$ cat src/rtl/alu_arbiter_if.sv
// alu_arbiter_if: requester handshakes, ALU operand/result bus and response signals
interface alu_arbiter_if;
  logic        req0, req1, ack0, ack1;
  logic [2:0]  opc0, opc1, alu_opc;
  logic [15:0] a0, b0, a1, b1, alu_a, alu_b, alu_result, rsp_data;
  logic        alu_zero, rsp_zero, rsp_id, busy;
  modport slave (
    input  req0, opc0, a0, b0, req1, opc1, a1, b1, alu_result, alu_zero,
    output ack0, ack1, alu_a, alu_b, alu_opc, rsp_data, rsp_zero, rsp_id, busy
  );
  modport master (
    output req0, opc0, a0, b0, req1, opc1, a1, b1, alu_result, alu_zero,
    input  ack0, ack1, alu_a, alu_b, alu_opc, rsp_data, rsp_zero, rsp_id, busy
  );
endinterface

$ cat src/rtl/alu_arbiter.sv
// alu_arbiter: round-robin sharing of one 16-bit ALU between two req/ack requesters
module alu_arbiter (
  input logic         clk,
  input logic         rst,
  alu_arbiter_if.slave bus
);
  typedef enum logic [1:0] {IDLE, EXEC, RESP} state_t;
  state_t      state_q, state_d;
  logic [15:0] a_q, a_d, b_q, b_d, data_q, data_d;
  logic [2:0]  opc_q, opc_d;
  logic        zero_q, zero_d, id_q, id_d, prio_q, prio_d;
  logic        ack0_q, ack0_d, ack1_q, ack1_d;
  logic        win, gnt, cap;
  always_ff @(posedge clk) begin
    if (rst) begin
      state_q <= IDLE;
      a_q     <= '0;
      b_q     <= '0;
      opc_q   <= '0;
      data_q  <= '0;
      zero_q  <= 1'b1;
      id_q    <= 1'b0;
      prio_q  <= 1'b0;
      ack0_q  <= 1'b0;
      ack1_q  <= 1'b0;
    end else begin
      state_q <= state_d;
      a_q     <= a_d;
      b_q     <= b_d;
      opc_q   <= opc_d;
      data_q  <= data_d;
      zero_q  <= zero_d;
      id_q    <= id_d;
      prio_q  <= prio_d;
      ack0_q  <= ack0_d;
      ack1_q  <= ack1_d;
    end
  end
  always_comb begin
    state_d = state_q == IDLE ? ((bus.req0 | bus.req1) ? EXEC : IDLE) :
              state_q == EXEC ? RESP : IDLE;
  end
  // ack is registered on leaving RESP so it lands in the cycle after, overlapping the next grant
  always_comb begin
    win    = (bus.req0 & bus.req1) ? prio_q : ~bus.req0;
    gnt    = state_q == IDLE && (bus.req0 | bus.req1);
    cap    = state_q == EXEC;
    a_d    = gnt ? (win ? bus.a1 : bus.a0) : a_q;
    b_d    = gnt ? (win ? bus.b1 : bus.b0) : b_q;
    opc_d  = gnt ? (win ? bus.opc1 : bus.opc0) : opc_q;
    id_d   = gnt ? win : id_q;
    data_d = (cap && opc_q != 3'b111) ? bus.alu_result : data_q;
    zero_d = cap ? (opc_q == 3'b111 ? data_q == 16'h0 : bus.alu_zero) : zero_q;
    prio_d = state_q == RESP ? ~id_q : prio_q;
    ack0_d = state_q == RESP && !id_q;
    ack1_d = state_q == RESP && id_q;
  end
  assign bus.alu_a    = a_q;
  assign bus.alu_b    = b_q;
  assign bus.alu_opc  = opc_q;
  assign bus.rsp_data = data_q;
  assign bus.rsp_zero = zero_q;
  assign bus.rsp_id   = id_q;
  assign bus.ack0     = ack0_q;
  assign bus.ack1     = ack1_q;
  assign bus.busy     = state_q != IDLE;
endmodule

$ cat src/flat_wrapper.sv
// flat-port wrapper written by rule: the top's interface ports become plain ports
module alu_arbiter_flat 
  (clk, rst, bus_req0, bus_opc0, bus_a0, bus_b0, bus_req1, bus_opc1, bus_a1, bus_b1, bus_alu_result, bus_alu_zero, bus_ack0, bus_ack1, bus_alu_a, bus_alu_b, bus_alu_opc, bus_rsp_data, bus_rsp_zero, bus_rsp_id, bus_busy);
  alu_arbiter_if bus_i ();
  input logic clk;
  input logic rst;
  input wire logic [$bits(bus_i.req0)-1:0] bus_req0;
  input wire logic [$bits(bus_i.opc0)-1:0] bus_opc0;
  input wire logic [$bits(bus_i.a0)-1:0] bus_a0;
  input wire logic [$bits(bus_i.b0)-1:0] bus_b0;
  input wire logic [$bits(bus_i.req1)-1:0] bus_req1;
  input wire logic [$bits(bus_i.opc1)-1:0] bus_opc1;
  input wire logic [$bits(bus_i.a1)-1:0] bus_a1;
  input wire logic [$bits(bus_i.b1)-1:0] bus_b1;
  input wire logic [$bits(bus_i.alu_result)-1:0] bus_alu_result;
  input wire logic [$bits(bus_i.alu_zero)-1:0] bus_alu_zero;
  output wire logic [$bits(bus_i.ack0)-1:0] bus_ack0;
  output wire logic [$bits(bus_i.ack1)-1:0] bus_ack1;
  output wire logic [$bits(bus_i.alu_a)-1:0] bus_alu_a;
  output wire logic [$bits(bus_i.alu_b)-1:0] bus_alu_b;
  output wire logic [$bits(bus_i.alu_opc)-1:0] bus_alu_opc;
  output wire logic [$bits(bus_i.rsp_data)-1:0] bus_rsp_data;
  output wire logic [$bits(bus_i.rsp_zero)-1:0] bus_rsp_zero;
  output wire logic [$bits(bus_i.rsp_id)-1:0] bus_rsp_id;
  output wire logic [$bits(bus_i.busy)-1:0] bus_busy;
  assign bus_i.req0 = bus_req0;
  assign bus_i.opc0 = bus_opc0;
  assign bus_i.a0 = bus_a0;
  assign bus_i.b0 = bus_b0;
  assign bus_i.req1 = bus_req1;
  assign bus_i.opc1 = bus_opc1;
  assign bus_i.a1 = bus_a1;
  assign bus_i.b1 = bus_b1;
  assign bus_i.alu_result = bus_alu_result;
  assign bus_i.alu_zero = bus_alu_zero;
  assign bus_ack0 = bus_i.ack0;
  assign bus_ack1 = bus_i.ack1;
  assign bus_alu_a = bus_i.alu_a;
  assign bus_alu_b = bus_i.alu_b;
  assign bus_alu_opc = bus_i.alu_opc;
  assign bus_rsp_data = bus_i.rsp_data;
  assign bus_rsp_zero = bus_i.rsp_zero;
  assign bus_rsp_id = bus_i.rsp_id;
  assign bus_busy = bus_i.busy;
  alu_arbiter u_core (.clk(clk), .rst(rst), .bus(bus_i));
endmodule
$ cat config.mk
export PLATFORM = asap7
export DESIGN_NAME = alu_arbiter_flat
export DESIGN_NICKNAME = d
export VERILOG_FILES = /design/src/rtl/alu_arbiter_if.sv /design/src/rtl/alu_arbiter.sv /design/src/flat_wrapper.sv
export SDC_FILE = /design/constraint.sdc
export NUM_CORES = 1
export LEC_CHECK = 0
export BUFFER_PORTS_ARGS = -buffer_cell BUFx4_ASAP7_75t_R
export CAP_MARGIN = 20
export CELL_PAD_IN_SITES_DETAIL_PLACEMENT = 0
export CELL_PAD_IN_SITES_GLOBAL_PLACEMENT = 1
export CORE_MARGIN = 1
export CORE_UTILIZATION = 40
export CORNER = TC
export DETAILED_ROUTE_END_ITERATION = 7
export PLACE_DENSITY_LB_ADDON = 0.1
export SETUP_SLACK_MARGIN = 5.0
export SLEW_MARGIN = 20
export SYNTH_ARGS = -nofsm -noshare
export SYNTH_HDL_FRONTEND = slang
export SYNTH_SLANG_ARGS = --single-unit
$ cat constraint.sdc
# times in ps, capacitances in fF
create_clock -name clk -period 620 [get_ports clk]
set_input_delay 62 -clock clk [delete_from_list [all_inputs] [get_ports clk]]
set_output_delay 62 -clock clk [all_outputs]
set_load 1 [all_outputs]
==> impl_metrics.yaml, run 1 <==
route:
  wl_m3_um: 457
  ant_nets: 0
  post_drt_wl_per_cell_um: 1.869
  route.vias.total: 3572
  first_pass_iters: 4
  totalWireLength_mm: 1.043
  wl_m2_um: 369
  dr_wl_m4_um: 124
  drt_iter0_drc: 85
  vias_per_cell: 6.401
  route.detailed.drc: 0
flow_run:
  maxCapViolations: 0
yosys:
  synth_nets: 437
  netlist_area_um2: 43.87
  synth_top_cell_by_area: "DFFHQNx1"
  ys_ff_latch: 58
  ys_types: 25
  yosys.area.top_type_share_pct: 38.55
  synthCells: 346
  synth.area.top_cells: "DFFHQNx1, AOI21x1, OA211x2, AO21x1, INVx1"
  ys_seq_area_share_pct: 38.55
  avgSynthCellArea_um2: 0.1268
  ys_warn_count: 1
global_route:
  grt_max_degree: 40
  track_usage_pct: 8.347
  grt-ovfl-total: 0
  first_global_vias: 3639
  grt_pass1_wl_mm: 1.633
clock_tree:
  cts_inserted_buffers: 9
  cts_tree: "built"
  insertion_delay_ps: 61
  cts.reportedPaths.clkPinSlew_ps: 30
  h-tree-depth: 3
  cts_root_buf: "BUFx2"
  cts_buffer_depth: 2
  cts_sinks: 58
  hold_buffers: 0
  cts_post_setup_buffers_inserted: 0
  post_cts_resized: 0
sta:
  max_slew_margin_pct: 30.75
  slew_violations: 0
  tns_ps: 0
  holdWs_ps: 25.62
  rsz0062_at_grt: "false"
  period_share_pct: 47.99
  tightest_slew_ps: 221.6
  finalHoldViolations: 0
  fmax_ghz: 3.361
  finalSetupViolCount: 0
  clock_skew_ps: 5.643
  min_period_ps: 297.5
cells_and_area:
  drive_gt1_share_pct: 46.89
  layout.nets: 568
  utilization_pct: 56.05
  syn_to_final_growth_pct: 36.62
  ff_latch_area_um2: 16.91
  n_antenna_cell: 0
  multiInputGateArea_um2: 21.04
  fill_cells: 587
setup_path:
  critPathKind: "primary input to register"
  cp.depth: 6
  r2r_start: "u_core.state_q[1]"
  cp.buffers_inverters: 3
  crit_chain: "BUFx4 > INVx3 > OAI21x1 > BUFx3 > AOI21x1 > AOI21x1"
  worstSetupEndpointType: "register"
  arrival_ps: 341
  r2r_cells: 3
  reg2reg_setup_slack_ps: 324
  crit_start: "bus_req1"
  crit_fanout: 36
  crit_family: "compound AO/OA/AOI/OAI gates"
  worst_path_most_repeated_cell: "AOI21x1"
  cp-start-kind: "primary input"
  endpoint: "u_core.bus.alu_b[13]"
  cp.required_ps: 663
  slowest_delay_ps: 106
  timing.rr.end: "u_core.bus.rsp_id"
  slowest_stage: "OAI21x1"
status:
  status: "completed"
power:
  power_uw: 306.4
  vdd_drop_max_uv: 2443
  combPwrFrac_pct: 30.3
  p_int_uw: 218.3
  seq_power_share_pct: 43.8
  power.switching_uw: 88.11
  power_leakage_uw: 0.05326
  switching_share_pct: 28.75
  p_per_area_nw_per_um2: 5113
  clkPwrFrac_pct: 25.9
die:
  die_h_um: 12.47
  num_io_pins: 147
  initial_utilization_pct: 41.03
  die_x_um: 12.47
  die-area_um2: 155.6
  coreArea_um2: 106.9
  fp-row-count: 38
placement:
  gp_congestion: 0.5211
  hpwlAfterDp_um: 777.3
  io_buffers: 146
worst_hold_path:
  worstHoldPathType: "primary input to register"
[worst reg2reg max path, stage delays in order, from the launching register on]
cell,delay (ps)
DFFHQNx1,76
AND2x4,32
OA21x2,110
OA211x2,63
[power groups by stage]
| stage | combinational [uW] | clock (uW) | sequential [uW] |
|---|---|---|---|
| 2_1_floorplan | 58.8 | 0 | 138 |
| 3_3_place_gp | 93.0 | 0 | 139 |
| 3_5_place_dp | 93.6 | 0 | 139 |
| 4_1_cts | 93.9 | 80.6 | 134 |
| 5_1_grt | 97.8 | 85.1 | 135 |
| 6_report | 92.7 | 79.4 | 134 |
[stage by stage]
| step | std cells | setup WS [ps] | area [um^2] |
|---|---|---|---|
| finish | 558 | 322.5 | 59.94 |
| global route | 558 | 313.0 | 59.94 |
| CTS | 558 | 325.7 | 59.94 |
| detailed placement | 542 | 266.8 | 58.38 |
| global placement | 540 | 271.9 | 58.09 |
| floorplan | 346 | 407.3 | 43.87 |
[worst min path at each step]
stage / from / end / slack (ps) / cells past startpoint
final: bus_a1[2] / u_core.bus.alu_a[2] / 26 / 3
after global routing: bus_a1[1] / u_core.bus.alu_a[1] / 18 / 3
after CTS: bus_a1[2] / u_core.bus.alu_a[2] / 23 / 3
after detailed placement: u_core.bus.rsp_id / u_core.bus.ack0 / 62 / 1
after global placement: u_core.bus.rsp_id / u_core.bus.ack0 / 62 / 1
after floorplan: u_core.bus.rsp_id / u_core.bus.ack0 / 59 / 1
[flip-flops by register name, summed over array words and instances (netlist names)]
name	count
u_core.bus.alu_a	16
u_core.bus.ack0	1
u_core.bus.alu_b	16
u_core.bus.ack1	1
u_core.bus.rsp_id	1
u_core.bus.rsp_data	16
u_core.prio_q	1
u_core.bus.rsp_zero	1
u_core.bus.alu_opc	3
u_core.state_q	2
[synthesized netlist by cell type (all sizes together)]
master,count
AND2,3
AND3,1
AND4,4
AND5,2
AO21,36
AOI21,71
BUF,31
DFFHQN,58
INV,62
NAND2,16
NOR3,1
OA21,1
OA211,52
OAI21,2
OAI22,1
OR2,1
OR3,3
OR4,1
[final cells by class]
| cell class | count | share of cell area [%] |
|---|---|---|
| flip-flops and latches | 58 | 28.22 |
| inverters | 62 | 4.597 |
| repair buffers | 151 | 25.78 |
| multi-input cells | 195 | 35.10 |
| well taps | 76 | 3.697 |
| clock buffers | 16 | 2.603 |
[layer usage]
| metal | part of all wire, % | track usage (%) | vias to the layer above |
|---|---|---|---|
| M7 | 0 | 0 | - |
| M6 | 0 | 0 | 0 |
| M5 | 8.7 | 4.737 | 0 |
| M4 | 12 | 5.000 | 91 |
| M3 | 44 | 14.92 | 213 |
| M2 | 35 | 16.89 | 1821 |
| M1 | - | - | 1447 |
[kinds of logic after synthesis]
family	count (synthesis)	share of synthesized area, %
DFF	58	38.55
AOI/OAI and AO/OA	163	40.98
buffers and inverters	93	13.49
and+or+nand+nor	32	6.979
[cells in the final DEF (no fill, tap or decap)]
cell type / instances
INVx3: 1
OR2x2: 1
AND4x1: 4
BUFx6f: 2
INVx2: 1
NOR3x1: 1
BUFx10: 2
OR3x1: 3
AOI21x1: 71
AND3x1: 1
OAI21x1: 2
AND2x2: 2
NAND2x1: 16
BUFx3: 3
AND5x1: 2
OR4x1: 1
AO21x1: 36
DFFHQNx1: 58
INVx1: 60
OAI22x1: 1
OA211x2: 52
BUFx2: 11
AND2x4: 1
BUFx4f: 3
BUFx4: 146
OA21x2: 1
Note: power is estimated with default switching activity, not from simulation.
==> inputs of run 2 (changes only) <==
ABC_AREA = 1   (was not set)
CORE_UTILIZATION = 37   (was 40)
clock period = 310 ps   (was 620 ps; I/O delays follow)
==> run 2 against run 1 <==
Final cell count is 28% higher. Sequential share of layout area decreased by 3.8 points. Highest routed layer unchanged. Wire length is 2.9% lower.
==> impl_metrics.yaml, run 2 <==
placement:
  gp_congestion: 0.5401
  io_buffers: 146
  dp_slack_ps: 76.82
  hpwlAfterDp_um: 787
cells_and_area:
  final_common_cell: "BUFx4"
  final_cell_mix: "BUFx4, INVx1, OAI21x1"
  drive_gt1_share_pct: 36.78
  layout.nets: 718
  utilization_pct: 53.17
  n_antenna_cell: 0
  syn_to_final_growth_pct: 40.24
route:
  totalWireLength_mm: 1.013
  first_pass_iters: 2
  route.vias.total: 3778
  post_drt_wl_per_cell_um: 1.423
  route.detailed.drc: 0
  ant_nets: 0
  vias_per_cell: 5.306
  drt_iter0_drc: 44
power:
  combPwrFrac_pct: 35.6
  p_per_area_nw_per_um2: 9214
  p_int_uw: 439.9
  power.switching_uw: 199.1
  switching_share_pct: 31.15
  power_leakage_uw: 0.05879
  clkPwrFrac_pct: 23.2
  seq_power_share_pct: 41.3
  power_uw: 639.0
  vdd_drop_max_uv: 2462
global_route:
  grt-ovfl-total: 0
  grt_pass1_wl_mm: 1.684
  track_usage_pct: 7.213
  first_global_vias: 3917
  grt_max_degree: 72
setup_path:
  cp-start-kind: "register"
  worstSetupEndpointType: "register"
  cp.required_ps: 364
  cp.buffers_inverters: 2
  crit_fanout: 45
  slowest_delay_ps: 78
  arrival_ps: 295
  slowest_stage: "DFFHQNx1"
  crit_family: "flip-flops"
  worst_path_most_repeated_cell: "AOI21x1"
  r2r_start: "u_core.state_q[1]"
  critPathKind: "register to register"
  crit_chain: "NAND2x2 > AOI21x1 > BUFx6f > OAI21x1 > INVx1 > AOI21x1"
  crit_start: "u_core.state_q[1]"
sta:
  timing.final.ws_setup_ps: 69.69
  min_period_ps: 240.3
  tns_ps: 0
  max_slew_margin_pct: 46.90
  tightest_slew_ps: 169.9
  clock_skew_ps: 3.201
  fmax_ghz: 4.161
  finalHoldViolations: 0
  finalSetupViolCount: 0
  slew_violations: 0
  rsz0062_at_grt: "false"
  period_share_pct: 77.52
yosys:
  ys_ff_latch: 58
  synth.top_cells.by_count: "INVx1, OAI21x1, DFFHQNx1"
  ys_async_sr_fraction_pct: 0
  synth.area.top_cells: "DFFHQNx1, OAI21x1, AOI21x1, INVx1, NAND2x1"
  synthCells: 436
  synth_flop_cell: "DFFHQNx1"
  netlist_area_um2: 49.46
  ys_seq_area_share_pct: 34.20
  ys_warn_count: 1
  synth_top_cell_by_area: "DFFHQNx1"
  avgSynthCellArea_um2: 0.1134
  ys_types: 18
  yosysMostFrequentCell: "INVx1"
  synth_nets: 527
  yosys.area.top_type_share_pct: 34.20
clock_tree:
  cts_root_buf: "BUFx4"
  h-tree-depth: 3
  insertion_delay_ps: 60
  cts.reportedPaths.clkPinSlew_ps: 18
  cts_tree: "built"
  post_cts_resized: 0
  cts_inserted_buffers: 9
  cts_buffer_depth: 2
  cts_sinks: 58
die:
  die-area_um2: 183.9
  fp-row-count: 42
  coreArea_um2: 130.4
  initial_utilization_pct: 37.92
  num_io_pins: 147
  die_x_um: 13.56
  die_h_um: 13.56
worst_hold_path:
  worstHoldPathType: "primary input to register"
  min_from: "bus_b1[10]"
status:
  status: "completed"
flow_run:
  maxCapViolations: 0
run 2: per-layer routing:
metal / wire [um] / GRT usage, %
M2: 381 / 14.74
M3: 438 / 12.85
M4: 113 / 4.175
M5: 80 / 4.088
M6: 0 / 0
M7: 0 / 0
run 2: final cells by class:
cell class                 instances  area [um^2]
tap                               84        2.449
fill                             770        61.08
sequential                        58        16.91
inverter                         146        6.517
timing repair buffer             204        19.58
multi-input combinational        208        22.58
clock buffer                      12        1.312
run 2: through the flow:
step,area [um^2],hold slack [ps],instances
after floorplan,49.46,35.54,436
after detailed placement,64.33,57.37,649
after CTS,68.92,0.2651,706
after global routing,69.36,0.5099,712
after global placement,64.33,56.68,649
final,69.36,3.211,712
run 2: path summary, 6_finish.rpt:
path,to,slack (ps),cells after the start
setup reg to reg,u_core.bus.alu_a[7],70,6
setup / recovery,u_core.bus.alu_a[7],70,6
hold / removal,u_core.bus.alu_b[10],3,3
hold reg to reg,u_core.bus.alu_a[13],67,3
run 2: logic make-up after synthesis:
| family | after synthesis | share of synthesized area [%] |
|---|---|---|
| and+or+nand+nor | 62 | 11.29 |
| AOI/OAI and AO/OA | 146 | 34.38 |
| DFF | 58 | 34.20 |
| buffers and inverters | 170 | 20.14 |
run 2: power by group through the flow:
stage	logic [uW]	clock network [uW]	registers, uW
floorplan	153	0	271
global placement	218	0	272
detailed placement	219	0	272
CTS	229	153	264
global route	242	161	265
finish	227	148	264
run 2: repair_timing:
action | 4_1_cts | 5_1_grt
setup buffers | 0 | 0
endpoints found under the hold margin | 48 | 6
hold buffers | 45 | 6
run 2: worst reg2reg max path: cells and delay by family (launching register included):
family,cells,stage delay [ps]
compound gates,3,75
buf+inv,2,66
flops,1,78
simple gates,1,16
==> inputs of run 3 (changes only) <==
CORE_UTILIZATION = 34   (was 37)
clock period = 200 ps   (was 310 ps; I/O delays follow)
==> run 3 against run 2 <==
The run now ends with setup timing unresolved. Clock skew rose by 0.60 ps. Combinational power rose by 83%. Worst setup slack got worse by 78 ps. First-iteration DRC count fell by 14%. Sequential power rose by 55%. Wire length rose by 12%. Register-to-register slack got worse by 78 ps. Via count rose by 11%. Critical endpoint is now u_core.bus.alu_a[6]. Largest cell class is now non-clock buffers.
==> impl_metrics.yaml, run 3 (synthesis results as in run 2) <==
setup_path:
  crit_chain: "NAND2x2 > AOI21x1 > BUFx6f > BUFx12f > OAI21x1 > INVx1 > AOI21x1"
  crit_family: "flip-flops"
  slowest_stage: "DFFHQNx1"
  r2r_start: "u_core.state_q[0]"
  crit_fanout: 7
  worstSetupEndpointType: "register"
  cp-start-kind: "register"
  cp.required_ps: 249
  slowest_delay_ps: 68
  critPathKind: "register to register"
  worst_path_most_repeated_cell: "AOI21x1"
  arrival_ps: 257
  endpoint: "u_core.bus.alu_a[6]"
  cp.buffers_inverters: 3
  r2r_cells: 7
  cp.depth: 7
  reg2reg_setup_slack_ps: -9
  crit_start: "u_core.state_q[0]"
  timing.rr.end: "u_core.bus.alu_a[6]"
clock_tree:
  cts_tree: "built"
  cts_sinks: 58
  cts_inserted_buffers: 9
  cts_buffer_depth: 2
  cts_root_buf: "BUFx4"
  insertion_delay_ps: 62
  cts.reportedPaths.clkPinSlew_ps: 21
  h-tree-depth: 3
cells_and_area:
  final_cell_mix: "BUFx4, INVx1, BUFx2"
  syn_to_final_growth_pct: 58.87
  drive_gt1_share_pct: 44.52
  final_common_cell: "BUFx4"
  layout.nets: 798
  n_antenna_cell: 0
global_route:
  grt.m4_usage_pct: 3.440
  use_m3_pct: 14.39
  grt-ovfl-total: 0
  first_global_vias: 4345
  use_m2_pct: 15.02
  gr-max-usage-layer: "M2"
  track_usage_pct: 7.493
  grt_max_degree: 41
  grt_pass1_wl_mm: 1.878
flow_run:
  maxCapViolations: 0
worst_hold_path:
  worstHoldPathType: "primary input to register"
  min_from: "bus_b1[5]"
sta:
  clock_skew_ps: 3.803
  timing.final.ws_setup_ps: -8.504
  finalHoldViolations: 0
  tightest_slew_ps: 63.10
  max_slew_margin_pct: 80.28
  slew_violations: 0
  period_share_pct: 104.3
  min_period_ps: 208.5
  holdWs_ps: 4.429
  fmax_ghz: 4.796
  rsz0062_at_grt: "true"
  finalSetupViolCount: 46
route:
  first_pass_iters: 2
  route.detailed.drc: 0
  post_drt_wl_per_cell_um: 1.414
  vias_per_cell: 5.249
  drt_iter0_drc: 38
  totalWireLength_mm: 1.131
  route.vias.total: 4199
  ant_nets: 0
die:
  die_h_um: 14.06
  coreArea_um2: 142.4
  initial_utilization_pct: 34.73
  die-area_um2: 197.7
  die_x_um: 14.06
  num_io_pins: 147
  fp-row-count: 44
placement:
  io_buffers: 146
  gp_congestion: 0.5316
  hpwlAfterDp_um: 829.4
power:
  power_uw: 1205
  vdd_drop_max_uv: 4720
  power_leakage_uw: 0.07076
  p_per_area_nw_per_um2: 15340
status:
  status: "finished with violations"
  violations: "setup timing"
==> run 3: cell types whose count changed in the layout (fill, tap and decap cells not counted), moves of 2 or more <==
cell,previous run,this run
BUFx12f,0,4
BUFx2,52,106
BUFx24,0,3
BUFx3,2,13
BUFx4f,1,3
BUFx6f,4,13
==> run 3: routing by layer <==
layer	wire, um	share of wire (%)	vias up
M5	82	7.3	0
M7	0	0	-
M1	-	-	1832
M2	412	36	2073
M6	0	0	0
M4	112	9.9	87
M3	524	46	207
==> run 3: tightest hold or removal path, cell delays in order <==
cell	delay, ps
BUFx2	15
BUFx4	24
NAND2x1	13
AOI21x1	10
==> run 3: cell type report <==
class	count	area, um^2
fillers	813	63.85
repair buffers	284	27.35
multi-input cells	208	22.64
flip-flops and latches	58	16.93
inverters	146	6.532
well taps	88	2.566
clock buffers	16	2.552
==> run 3: worst min-delay path by stage <==
stage / slack (ps) / end / cells past startpoint
5_1_grt: 0.001 / u_core.bus.alu_opc[1] / 4
4_1_cts: 1 / u_core.bus.rsp_zero / 4
6_report: 4 / u_core.bus.alu_b[5] / 4
3_5_place_dp: 46 / u_core.state_q[1] / 2
3_3_place_gp: 46 / u_core.state_q[1] / 2
2_1_floorplan: 25 / u_core.bus.rsp_data[10] / 2
==> run 3: per-stage QoR <==
stage | util, % | std cells | cell area (um^2) | worst slack (ps) | setup TNS, ps
floorplan | - | 436 | 49.62 | -12.11 | -495.9
global placement | 46.30 | 662 | 65.95 | -17.82 | -453.9
detailed placement | 46.30 | 662 | 65.95 | -20.42 | -553.6
CTS | 54.74 | 793 | 77.96 | -9.239 | -322.7
global route | 55.17 | 800 | 78.57 | -17.43 | -661.9
finish | 55.17 | 800 | 78.57 | -8.504 | -247.7
==> run 3: timing repair <==
item | in CTS | in global routing
setup endpoints to repair | 54 | 62
pin swaps | 4 | 4
resized for setup | 21 | 1
hold endpoints to repair | 56 | 1
gates cloned | 6 | 0
setup buffers | 4 | 6
hold buffers | 105 | 1
==> run 3: power breakdown <==
part | total [uW] | switching [uW] | internal [uW]
clock | 382 | 133 | 248
sequential | 408 | 14.8 | 393
combinational | 416 | 196 | 220
total | 1210 | 344 | 861
